## src/rtl/mux_select_arbiter.sv

```systemverilog
// Two-channel grant arbiter that drives the sel/en pins of a downstream 2:1 mux.
// Tied requests are resolved round-robin. A channel holding the grant yields after HOLD_CYCLES cycles if the other channel is waiting.
module mux_select_arbiter #(
  parameter int HOLD_CYCLES = 4,
  parameter int CNT_W       = 3
) (
  input  logic clk,
  input  logic rst,
  input  logic req0,
  input  logic req1,
  output logic sel,
  output logic en,
  output logic gnt0,
  output logic gnt1,
  output logic sw_pulse
);

  typedef enum logic [1:0] {
    IDLE   = 2'd0,
    GRANT0 = 2'd1,
    GRANT1 = 2'd2
  } state_t;

  localparam logic [CNT_W-1:0] CNT_LAST = CNT_W'(HOLD_CYCLES - 1);

  state_t           state_q, state_d;
  logic [CNT_W-1:0] cnt_q, cnt_d;
  logic             last_gnt_q, last_gnt_d;
  logic             sel_q, sel_d;
  logic             sw_q, sw_d;

  always_ff @(posedge clk or posedge rst) begin
    if (rst) begin
      state_q    <= IDLE;
      cnt_q      <= '0;
      last_gnt_q <= 1'b1;
      sel_q      <= 1'b0;
      sw_q       <= 1'b0;
    end else begin
      state_q    <= state_d;
      cnt_q      <= cnt_d;
      last_gnt_q <= last_gnt_d;
      sel_q      <= sel_d;
      sw_q       <= sw_d;
    end
  end

  always_comb begin
    state_d    = state_q;
    cnt_d      = cnt_q;
    last_gnt_d = last_gnt_q;
    sel_d      = sel_q;
    sw_d       = 1'b0;

    case (state_q)
      IDLE: begin
        if (req0 && req1)  state_d = last_gnt_q ? GRANT0 : GRANT1;
        else if (req0)     state_d = GRANT0;
        else if (req1)     state_d = GRANT1;
      end
      GRANT0: begin
        if (!req0)                         state_d = req1 ? GRANT1 : IDLE;
        else if (req1 && cnt_q == CNT_LAST) state_d = GRANT1;
      end
      GRANT1: begin
        if (!req1)                         state_d = req0 ? GRANT0 : IDLE;
        else if (req0 && cnt_q == CNT_LAST) state_d = GRANT0;
      end
      default: state_d = IDLE;
    endcase

    // A change of state restarts the hold window. Staying in a grant advances it and wraps at the limit.
    if (state_d != state_q) begin
      cnt_d = '0;
      if (state_d != IDLE) begin
        last_gnt_d = (state_d == GRANT1);
        sel_d      = (state_d == GRANT1);
        sw_d       = (state_q != IDLE);
      end
    end else if (state_q != IDLE) begin
      cnt_d = (cnt_q == CNT_LAST) ? '0 : cnt_q + 1'b1;
    end
  end

  assign en       = (state_q != IDLE);
  assign sel      = sel_q;
  assign gnt0     = en & ~sel_q;
  assign gnt1     = en & sel_q;
  assign sw_pulse = sw_q;

endmodule

```

## config.mk

```make
export PLATFORM = asap7
export DESIGN_NAME = mux_select_arbiter
export DESIGN_NICKNAME = d
export VERILOG_FILES = /design/src/rtl/mux_select_arbiter.sv
export SDC_FILE = /design/constraint.sdc
export NUM_CORES = 1
export LEC_CHECK = 0
export BUFFER_PORTS_ARGS = -buffer_cell BUFx2_ASAP7_75t_R
export CAP_MARGIN = 10
export CORE_AREA = 2 2 6.1 6.3
export CORNER = WC
export CTS_BUF_LIST = BUFx8_ASAP7_75t_R
export DETAILED_ROUTE_END_ITERATION = 7
export DIE_AREA = 0 0 8.1 8.3
export PLACE_DENSITY = 0.72
export SETUP_SLACK_MARGIN = 10.0
export SYNTH_ARGS = -nofsm -noshare
export SYNTH_HDL_FRONTEND = slang
export SYNTH_SLANG_ARGS = --single-unit
export TNS_END_PERCENT = 5
```

## constraint.sdc

```tcl
# times in ps, capacitances in fF
create_clock -name clk -period 440 [get_ports clk]
set_input_delay 88 -clock clk [delete_from_list [all_inputs] [get_ports clk]]
set_output_delay 88 -clock clk [all_outputs]
set_load 1 [all_outputs]
```

## asap7_excerpts/config.mk

```make
# From asap7/config.mk (excerpt)
# The design's config.mk overrides what is set with ?=.
export DONT_USE_CELLS          = *x1p*_ASAP7* *xp*_ASAP7*
export DONT_USE_CELLS          += SDF* ICG*
export IO_PLACER_H             ?= M4
export IO_PLACER_V             ?= M5
export PLACE_DENSITY ?= 0.60
export MIN_ROUTING_LAYER       ?= M2
export MIN_CLK_ROUTING_LAYER   ?= M4
export MAX_ROUTING_LAYER       ?= M7
```

## asap7_excerpts/tech.lef

```lef
# From asap7/lef/asap7_tech_1x_201209.lef (excerpt)
LAYER M2
  TYPE ROUTING ;
  DIRECTION HORIZONTAL ;
  WIDTH 0.018 ;
  PITCH 0.045 0.036 ;
END M2
LAYER M3
  TYPE ROUTING ;
  DIRECTION VERTICAL ;
  PITCH 0.036 ;
  WIDTH 0.018 ;
END M3
LAYER M4
  TYPE ROUTING ;
  DIRECTION HORIZONTAL ;
  PITCH 0.048 ;
  WIDTH 0.024 ;
END M4
LAYER M5
  TYPE ROUTING ;
  DIRECTION VERTICAL ;
  PITCH 0.048 ;
  WIDTH 0.024 ;
END M5
LAYER M6
  TYPE ROUTING ;
  DIRECTION HORIZONTAL ;
  PITCH 0.064 ;
  WIDTH 0.032 ;
END M6
LAYER M7
  TYPE ROUTING ;
  DIRECTION VERTICAL ;
  PITCH 0.064 ;
  WIDTH 0.032 ;
  TYPE ROUTING ;
  DIRECTION VERTICAL ;
END M7
# From asap7/lef/asap7sc7p5t_28_R_1x_220121a.lef (excerpt)
SITE asap7sc7p5t
  CLASS CORE ;
  SIZE 0.054 BY 0.270 ;
END asap7sc7p5t
```

## asap7_excerpts/setRC.tcl

```tcl
# From asap7/setRC.tcl (excerpt)
# kohm/um and fF/um, for estimates until the routed wires are extracted.
set_layer_rc -layer M2 -resistance 4.62311E-02 -capacitance 1.84542E-01
set_layer_rc -layer M3 -resistance 3.63251E-02 -capacitance 1.53955E-01
set_layer_rc -layer M4 -resistance 2.03083E-02 -capacitance 1.89434E-01
set_layer_rc -layer M5 -resistance 1.93005E-02 -capacitance 1.71593E-01
set_layer_rc -layer M6 -resistance 1.18619E-02 -capacitance 1.76146E-01
set_layer_rc -layer M7 -resistance 1.25311E-02 -capacitance 1.47030E-01
set_wire_rc -signal -resistance 3.23151E-02 -capacitance 1.73323E-01
set_wire_rc -clock -resistance 5.13971E-02 -capacitance 1.44549E-01
```

## asap7_excerpts/cells.lib

```liberty
/* Parts of the Liberty data used for synthesis and timing (excerpt, values as in the source).
   Cells: for some kinds of gate, the type with the most total area after synthesis. Some cells of
   the worst setup path after layout are included. Some of that path's arcs have their delay table,
   in full. All files have the units and conditions of the first. Everything else is left out. */
/* asap7/lib/NLDM/asap7sc7p5t_INVBUF_RVT_SS_nldm_220122.lib.gz */
library (asap7sc7p5t_INVBUF_RVT_SS_nldm_211120) {
  delay_model : table_lookup;
  capacitive_load_unit (1,ff);
  leakage_power_unit : "1pW";
  time_unit : "1ps";
  voltage_unit : "1V";
  nom_temperature : 100;
  nom_voltage : 0.63;
  operating_conditions (PVT_0P63V_100C) {
    process : 1;
    temperature : 100;
    voltage : 0.63;
  }
  lu_table_template (delay_template_7x7_x1) {
    variable_1 : input_net_transition;
    variable_2 : total_output_net_capacitance;
  }
  cell (INVx2_ASAP7_75t_R) {
    area : 0.05832;
    pin (Y) {
      direction : output;
      function : "!A";
      max_capacitance : 92.16;
      timing () {
        related_pin : "A";
        timing_sense : negative_unate;
        timing_type : combinational;
        cell_rise (delay_template_7x7_x1) {
          index_1 ("5, 10, 20, 40, 80, 160, 320");
          index_2 ("1.44, 2.88, 5.76, 11.52, 23.04, 46.08, 92.16");
          values ( \
            "9.24584, 13.9292, 23.2217, 41.7422, 78.5059, 152.194, 299.513", \
            "10.9434, 15.7006, 24.985, 43.476, 80.2601, 153.899, 301.223", \
            "14.43, 19.3887, 28.6687, 47.0249, 83.9176, 157.628, 304.745", \
            "19.1038, 26.0429, 36.1645, 54.5015, 91.3986, 164.954, 312.827", \
            "25.2373, 34.8508, 49.1032, 69.9361, 106.631, 179.957, 326.987", \
            "33.0349, 46.119, 65.9546, 95.3076, 137.415, 210.504, 357.275", \
            "42.7588, 60.8245, 88.3944, 128.872, 187.182, 271.311, 419" \
          );
        }
      }
    }
    pin (A) {
      direction : input;
      capacitance : 1.10936;
      rise_capacitance : 1.10936;
      fall_capacitance : 1.10765;
    }
  }
}
/* asap7/lib/NLDM/asap7sc7p5t_OA_RVT_SS_nldm_211120.lib.gz */
library (asap7sc7p5t_OA_RVT_SS_nldm_211120) {
  cell (OA211x2_ASAP7_75t_R) {
    area : 0.11664;
    leakage_power () {
      value : 2244.72;
    }
    pin (Y) {
      direction : output;
      function : "(A1 * B * C) + (A2 * B * C)";
      max_capacitance : 92.16;
    }
    pin (A1) {
      direction : input;
      capacitance : 0.452518;
      rise_capacitance : 0.450054;
      fall_capacitance : 0.452518;
    }
    pin (A2) {
      direction : input;
      capacitance : 0.481403;
      rise_capacitance : 0.481403;
      fall_capacitance : 0.480953;
    }
    pin (B) {
      direction : input;
      capacitance : 0.364942;
      rise_capacitance : 0.364942;
      fall_capacitance : 0.359935;
    }
    pin (C) {
      direction : input;
      capacitance : 0.375156;
      rise_capacitance : 0.375156;
      fall_capacitance : 0.368269;
    }
  }
}
/* asap7/lib/NLDM/asap7sc7p5t_SEQ_RVT_SS_nldm_220123.lib */
library (asap7sc7p5t_SEQ_RVT_SS_nldm_220123) {
  lu_table_template (delay_template_7x7) {
    variable_1 : input_net_transition;
    variable_2 : total_output_net_capacitance;
  }
  cell (DFFASRHQNx1_ASAP7_75t_R) {
    area : 0.37908;
    leakage_power () {
      value : 4004.39;
    }
    pin (QN) {
      direction : output;
      function : "IQN";
      max_capacitance : 46.08;
      timing () {
        related_pin : "CLK";
        timing_sense : non_unate;
        timing_type : rising_edge;
        cell_fall (delay_template_7x7) {
          index_1 ("5, 10, 20, 40, 80, 160, 320");
          index_2 ("0.72, 1.44, 2.88, 5.76, 11.52, 23.04, 46.08");
          values ( \
            "80.3453, 89.6984, 103.894, 124.444, 157.11, 215.258, 327.35", \
            "82.1774, 91.5516, 105.75, 126.286, 158.988, 217.08, 329.112", \
            "85.879, 95.2297, 109.433, 129.978, 162.66, 220.817, 332.963", \
            "92.7843, 102.134, 116.347, 136.878, 169.595, 227.733, 339.94", \
            "103.8, 113.186, 127.4, 147.952, 180.674, 238.76, 350.848", \
            "119.48, 128.851, 143.06, 163.615, 196.357, 254.443, 366.515", \
            "141.763, 151.05, 165.217, 185.76, 218.484, 276.574, 388.898" \
          );
        }
      }
    }
    pin (CLK) {
      direction : input;
      capacitance : 0.433982;
      rise_capacitance : 0.433982;
      fall_capacitance : 0.433396;
    }
    pin (D) {
      direction : input;
      capacitance : 0.527811;
      rise_capacitance : 0.527811;
      fall_capacitance : 0.521693;
    }
    pin (RESETN) {
      direction : input;
      capacitance : 0.704025;
      rise_capacitance : 0.704025;
      fall_capacitance : 0.701066;
    }
    pin (SETN) {
      direction : input;
      capacitance : 1.02641;
      rise_capacitance : 1.02641;
      fall_capacitance : 1.0259;
    }
    ff (IQN,IQNN) {
      clear : "!SETN";
      clocked_on : "CLK";
      next_state : "!D";
      preset : "!RESETN";
    }
  }
}
/* asap7/lib/NLDM/asap7sc7p5t_SIMPLE_RVT_SS_nldm_211120.lib.gz */
library (asap7sc7p5t_SIMPLE_RVT_SS_nldm_211120) {
  cell (AND2x2_ASAP7_75t_R) {
    area : 0.08748;
    leakage_power () {
      value : 2258.46;
    }
    pin (Y) {
      direction : output;
      function : "(A * B)";
      max_capacitance : 92.16;
    }
    pin (A) {
      direction : input;
      capacitance : 0.447496;
      rise_capacitance : 0.447496;
      fall_capacitance : 0.437154;
    }
    pin (B) {
      direction : input;
      capacitance : 0.490388;
      rise_capacitance : 0.489888;
      fall_capacitance : 0.490388;
    }
  }
}
```

# ---- Use of the excerpt's cells after synthesis
# cell_type n total_area_um2
set synth_cell_usage {}
lappend synth_cell_usage {DFFASRHQNx1 8 3.033}
lappend synth_cell_usage {AND2x2 6 0.525}
lappend synth_cell_usage {OA211x2 4 0.467}
lappend synth_cell_usage {INVx2 1 0.058}
lappend synth_cell_usage {{other types (18)} 33 3.135}
lappend synth_cell_usage {{all cells} 52 7.217}

# ---- Slew, load and delay along the final worst setup path
# Loads are pin plus wire capacitance. Wire resistance can move a delay away from a plain table lookup.
dict set report layout_launch {
  kind {flip-flop to output port}
  launch_clk_at_ps 58.2
}
# cell_type arc edges wire_delay_in_ps input_transition_ps fanout load_cap_fF cell_delay_ps out_arrival_ps
set layout_arcs {}
lappend layout_arcs {DFFASRHQNx1 {CLK -> QN} {rise -> fall} 0.0 15.4 4 3.49 111.8 170.0}
lappend layout_arcs {AND2x4 {A -> Y} {fall -> fall} 0.6 67.3 3 2.77 49.0 219.5}
lappend layout_arcs {INVx2 {A -> Y} {fall -> rise} 0.1 16.4 6 4.81 24.1 243.7}
lappend layout_arcs {AND2x2 {B -> Y} {rise -> rise} 0.4 38.9 1 0.56 35.3 279.4}
lappend layout_arcs {BUFx2 {A -> Y} {rise -> rise} 0.0 13.3 1 1.25 26.8 306.2}
dict set report layout_capture {
  t_arrival_ps 306.3
  required_ps 352.0
  path_slack_ps 45.7
}

==> flow_metrics.env <==
export IMPL_grt_max_degree=9
export IMPL_netlist_area_sq_um=7.22
export IMPL_rows=15
export IMPL_wl_per_cell_um=1.37
export IMPL_cts_max_path_buffers=2
export IMPL_yosysUniqueCellTypes=22
export IMPL_synthMostInstantiatedCell="INVx1"
export IMPL_fin_total_pwr_mw=0.0740
export IMPL_clock_root_buffer="BUFx8"
export IMPL_hp_class="primary input to async pin"
export IMPL_io_buffers=8
export IMPL_die_height_um=8.30
export IMPL_synth_ff_type="DFFASRHQNx1"
export IMPL_fill_cells=96
export IMPL_seqCellArea_sq_um=3.03
export IMPL_critPathCaptureType="output port"
export IMPL_grt_pass1_wl_um=230
export IMPL_skew_ps=1.22
export IMPL_start_util_pct=44.6
export IMPL_synth_area_leader_cell="DFFASRHQNx1"
export IMPL_synth_top_area_share_pct=42.0
export IMPL_fin_crit_ps=394
export IMPL_drive_gt1_share_pct=42.0
export IMPL_fin_nets=75
export IMPL_post_dp_hpwl_um=112
export IMPL_cts_repair_resized=0
export IMPL_avgSynthCellArea_sq_um=0.139
export IMPL_hold_buffers=0
export IMPL_clock_sinks=8
export IMPL_grt_ovfl_total=0
export IMPL_cts_buffers=3
export IMPL_startpoint_type="register"
export IMPL_h_tree_depth=1
export IMPL_worstPathMaxFanout=6
export IMPL_path_class="register to output port"
export IMPL_die_area_sq_um=67.2
export IMPL_synth_seq_cells=8
export IMPL_multi_input_area_sq_um=3.62
export IMPL_clock_latency_ps=58
export IMPL_netlist_top_cells_count="9 x INVx1, 8 x DFFASRHQNx1, 6 x AND2x2, 4 x OA211x2"
export IMPL_syn_to_final_growth_pct=30.7
export IMPL_cts_tree="built"
export IMPL_routed_via_density=4.92
export IMPL_post_cts_setup_buffers=0
export IMPL_arrival_ps=306
export IMPL_max_freq_mhz=2540
export IMPL_drc_errors=0
export IMPL_outcome="completed"
export IMPL_totalWireLength_um=136
export IMPL_fin_setup_tns_ps=0
export IMPL_io_pin_count=9
export IMPL_synth_area_top_cells="DFFASRHQNx1 42%, AND2x2 7.3%, OA211x2 6.5%"
export IMPL_gp_congestion=0.490
export IMPL_clk_pin_slew_ps=15
export IMPL_coreArea_sq_um=16.2
export IMPL_synthCells=52
export IMPL_chipWidth_um=8.10
export IMPL_ir_worst_vdd_v=0.00369
export IMPL_ys_warn_count=1
export IMPL_tightest_slew_ps=113
export IMPL_setup_violations=0
export IMPL_drtIter0Drc=14
export IMPL_drtAntennaViolNets=0
export IMPL_p_leak_nw=86.8
export IMPL_drt_first_pass_iters=2
export IMPL_grt_total_usage_pct=2.73
export IMPL_synth_seq_area_share_pct=42.0
export IMPL_slew_headroom_pct=64.8
export IMPL_rsz0062_at_grt="no"
export IMPL_drv_cap=0
export IMPL_required_ps=352
export IMPL_async_reset_ff_share_pct=100
export IMPL_hold_violations=0
export IMPL_powerDensity_mw_per_mm2=7840
export IMPL_slew_viol_final=0
export IMPL_grt_pass1_vias=478
export IMPL_antennaDiodeCount=0
export IMPL_period_share_pct=89.6
export IMPL_vias=487
[cells by family (layout without fill, tap and decap cells)]
family	Yosys count	in the layout	synth area share, %
AOI/OAI and AO/OA	14	14	24.4
xor gates and xnor gates	2	2	4.44
buffers and inverters	11	21	7.27
DFF	8	8	42.0
other	1	8	0.606
and+or+nand+nor	16	16	21.2
[report_power, final]
part | leakage [nW] | switching (mW) | internal (mW)
Combinational | 59.6 | 0.0120 | 0.0145
Sequential | 17.2 | 0.00414 | 0.0191
Clock | 9.90 | 0.00610 | 0.0180
Total | 86.8 | 0.0222 | 0.0516
[cell type report]
type | count | share of cell area (%)
Clock buffer | 3 | 5.56
Inverter | 10 | 4.79
Multi-Input combinational cell | 32 | 38.3
Sequential cell | 8 | 32.1
Tap cell | 30 | 9.27
Tie cell | 8 | 3.71
Timing Repair Buffer | 8 | 6.18
[worst paths after layout]
path | slack, ps | cells after the start | from | end
worst max register to register | 71 | 5 | state_q[1] | sw_pulse
min in group clk | 71 | 2 | req1 | state_q[0]
worst min register to register | 88 | 1 | sel | sel
worst max-delay path | 46 | 4 | state_q[1] | gnt0
worst min-delay path | 56 | 2 | rst | state_q[1]
max in group asynchronous | 325 | 2 | rst | last_gnt_q
[per-layer routing]
metal / GRT usage, % / routed length (um) / vias up
M2: 5.58 / 55 / 269
M6: 0 / 0 / 0
M7: 0 / 0 / -
M5: 1.18 / 6 / 0
M4: 1.50 / 7 / 6
M3: 5.11 / 66 / 13
M1: - / - / 199
[state kept, by name, indices dropped and copies added, names as in the netlist]
signal      count
cnt_q           3
state_q         2
sel             1
last_gnt_q      1
sw_pulse        1
[per-stage QoR]
| stage | area, sq um | hold WS [ps] | worst slack [ps] | instances | utilization, % |
|---|---|---|---|---|---|
| global route | 9.43 | 60.4 | 38.9 | 99 | 58.3 |
| finish | 9.43 | 56.1 | 45.7 | 99 | 58.3 |
| CTS | 9.43 | 55.9 | 46.6 | 99 | 58.3 |
| floorplan | 7.52 | 83.4 | 86.1 | 59 | - |
| detailed placement | 8.91 | 89.0 | 72.3 | 96 | 55.0 |
| global placement | 8.91 | 87.6 | 74.8 | 96 | 55.0 |
[worst max-delay path, cell delays in order, from the launching register on]
cell and delay [ps]:
DFFASRHQNx1 112, AND2x4 49, INVx2 24, AND2x2 35, BUFx2 27
[cell usage in the layout, fill, tap and decap left out]
cell and instances:
INVx1 9, DFFASRHQNx1 8, TIEHIx1 8, BUFx2 8, AND2x2 6, OA211x2 4
OR3x1 3, AO21x1 3, BUFx8 3, AND2x4 2, AOI211x1 2, OAI21x1 2
NOR2x1 1, INVx2 1, OA21x2 1, AND3x1 1, OR4x1 1, NAND2x1 1
XNOR2x2 1, XOR2x2 1, OR2x2 1, AO31x2 1, AO32x1 1
Note: power is estimated with default switching activity, not from simulation.
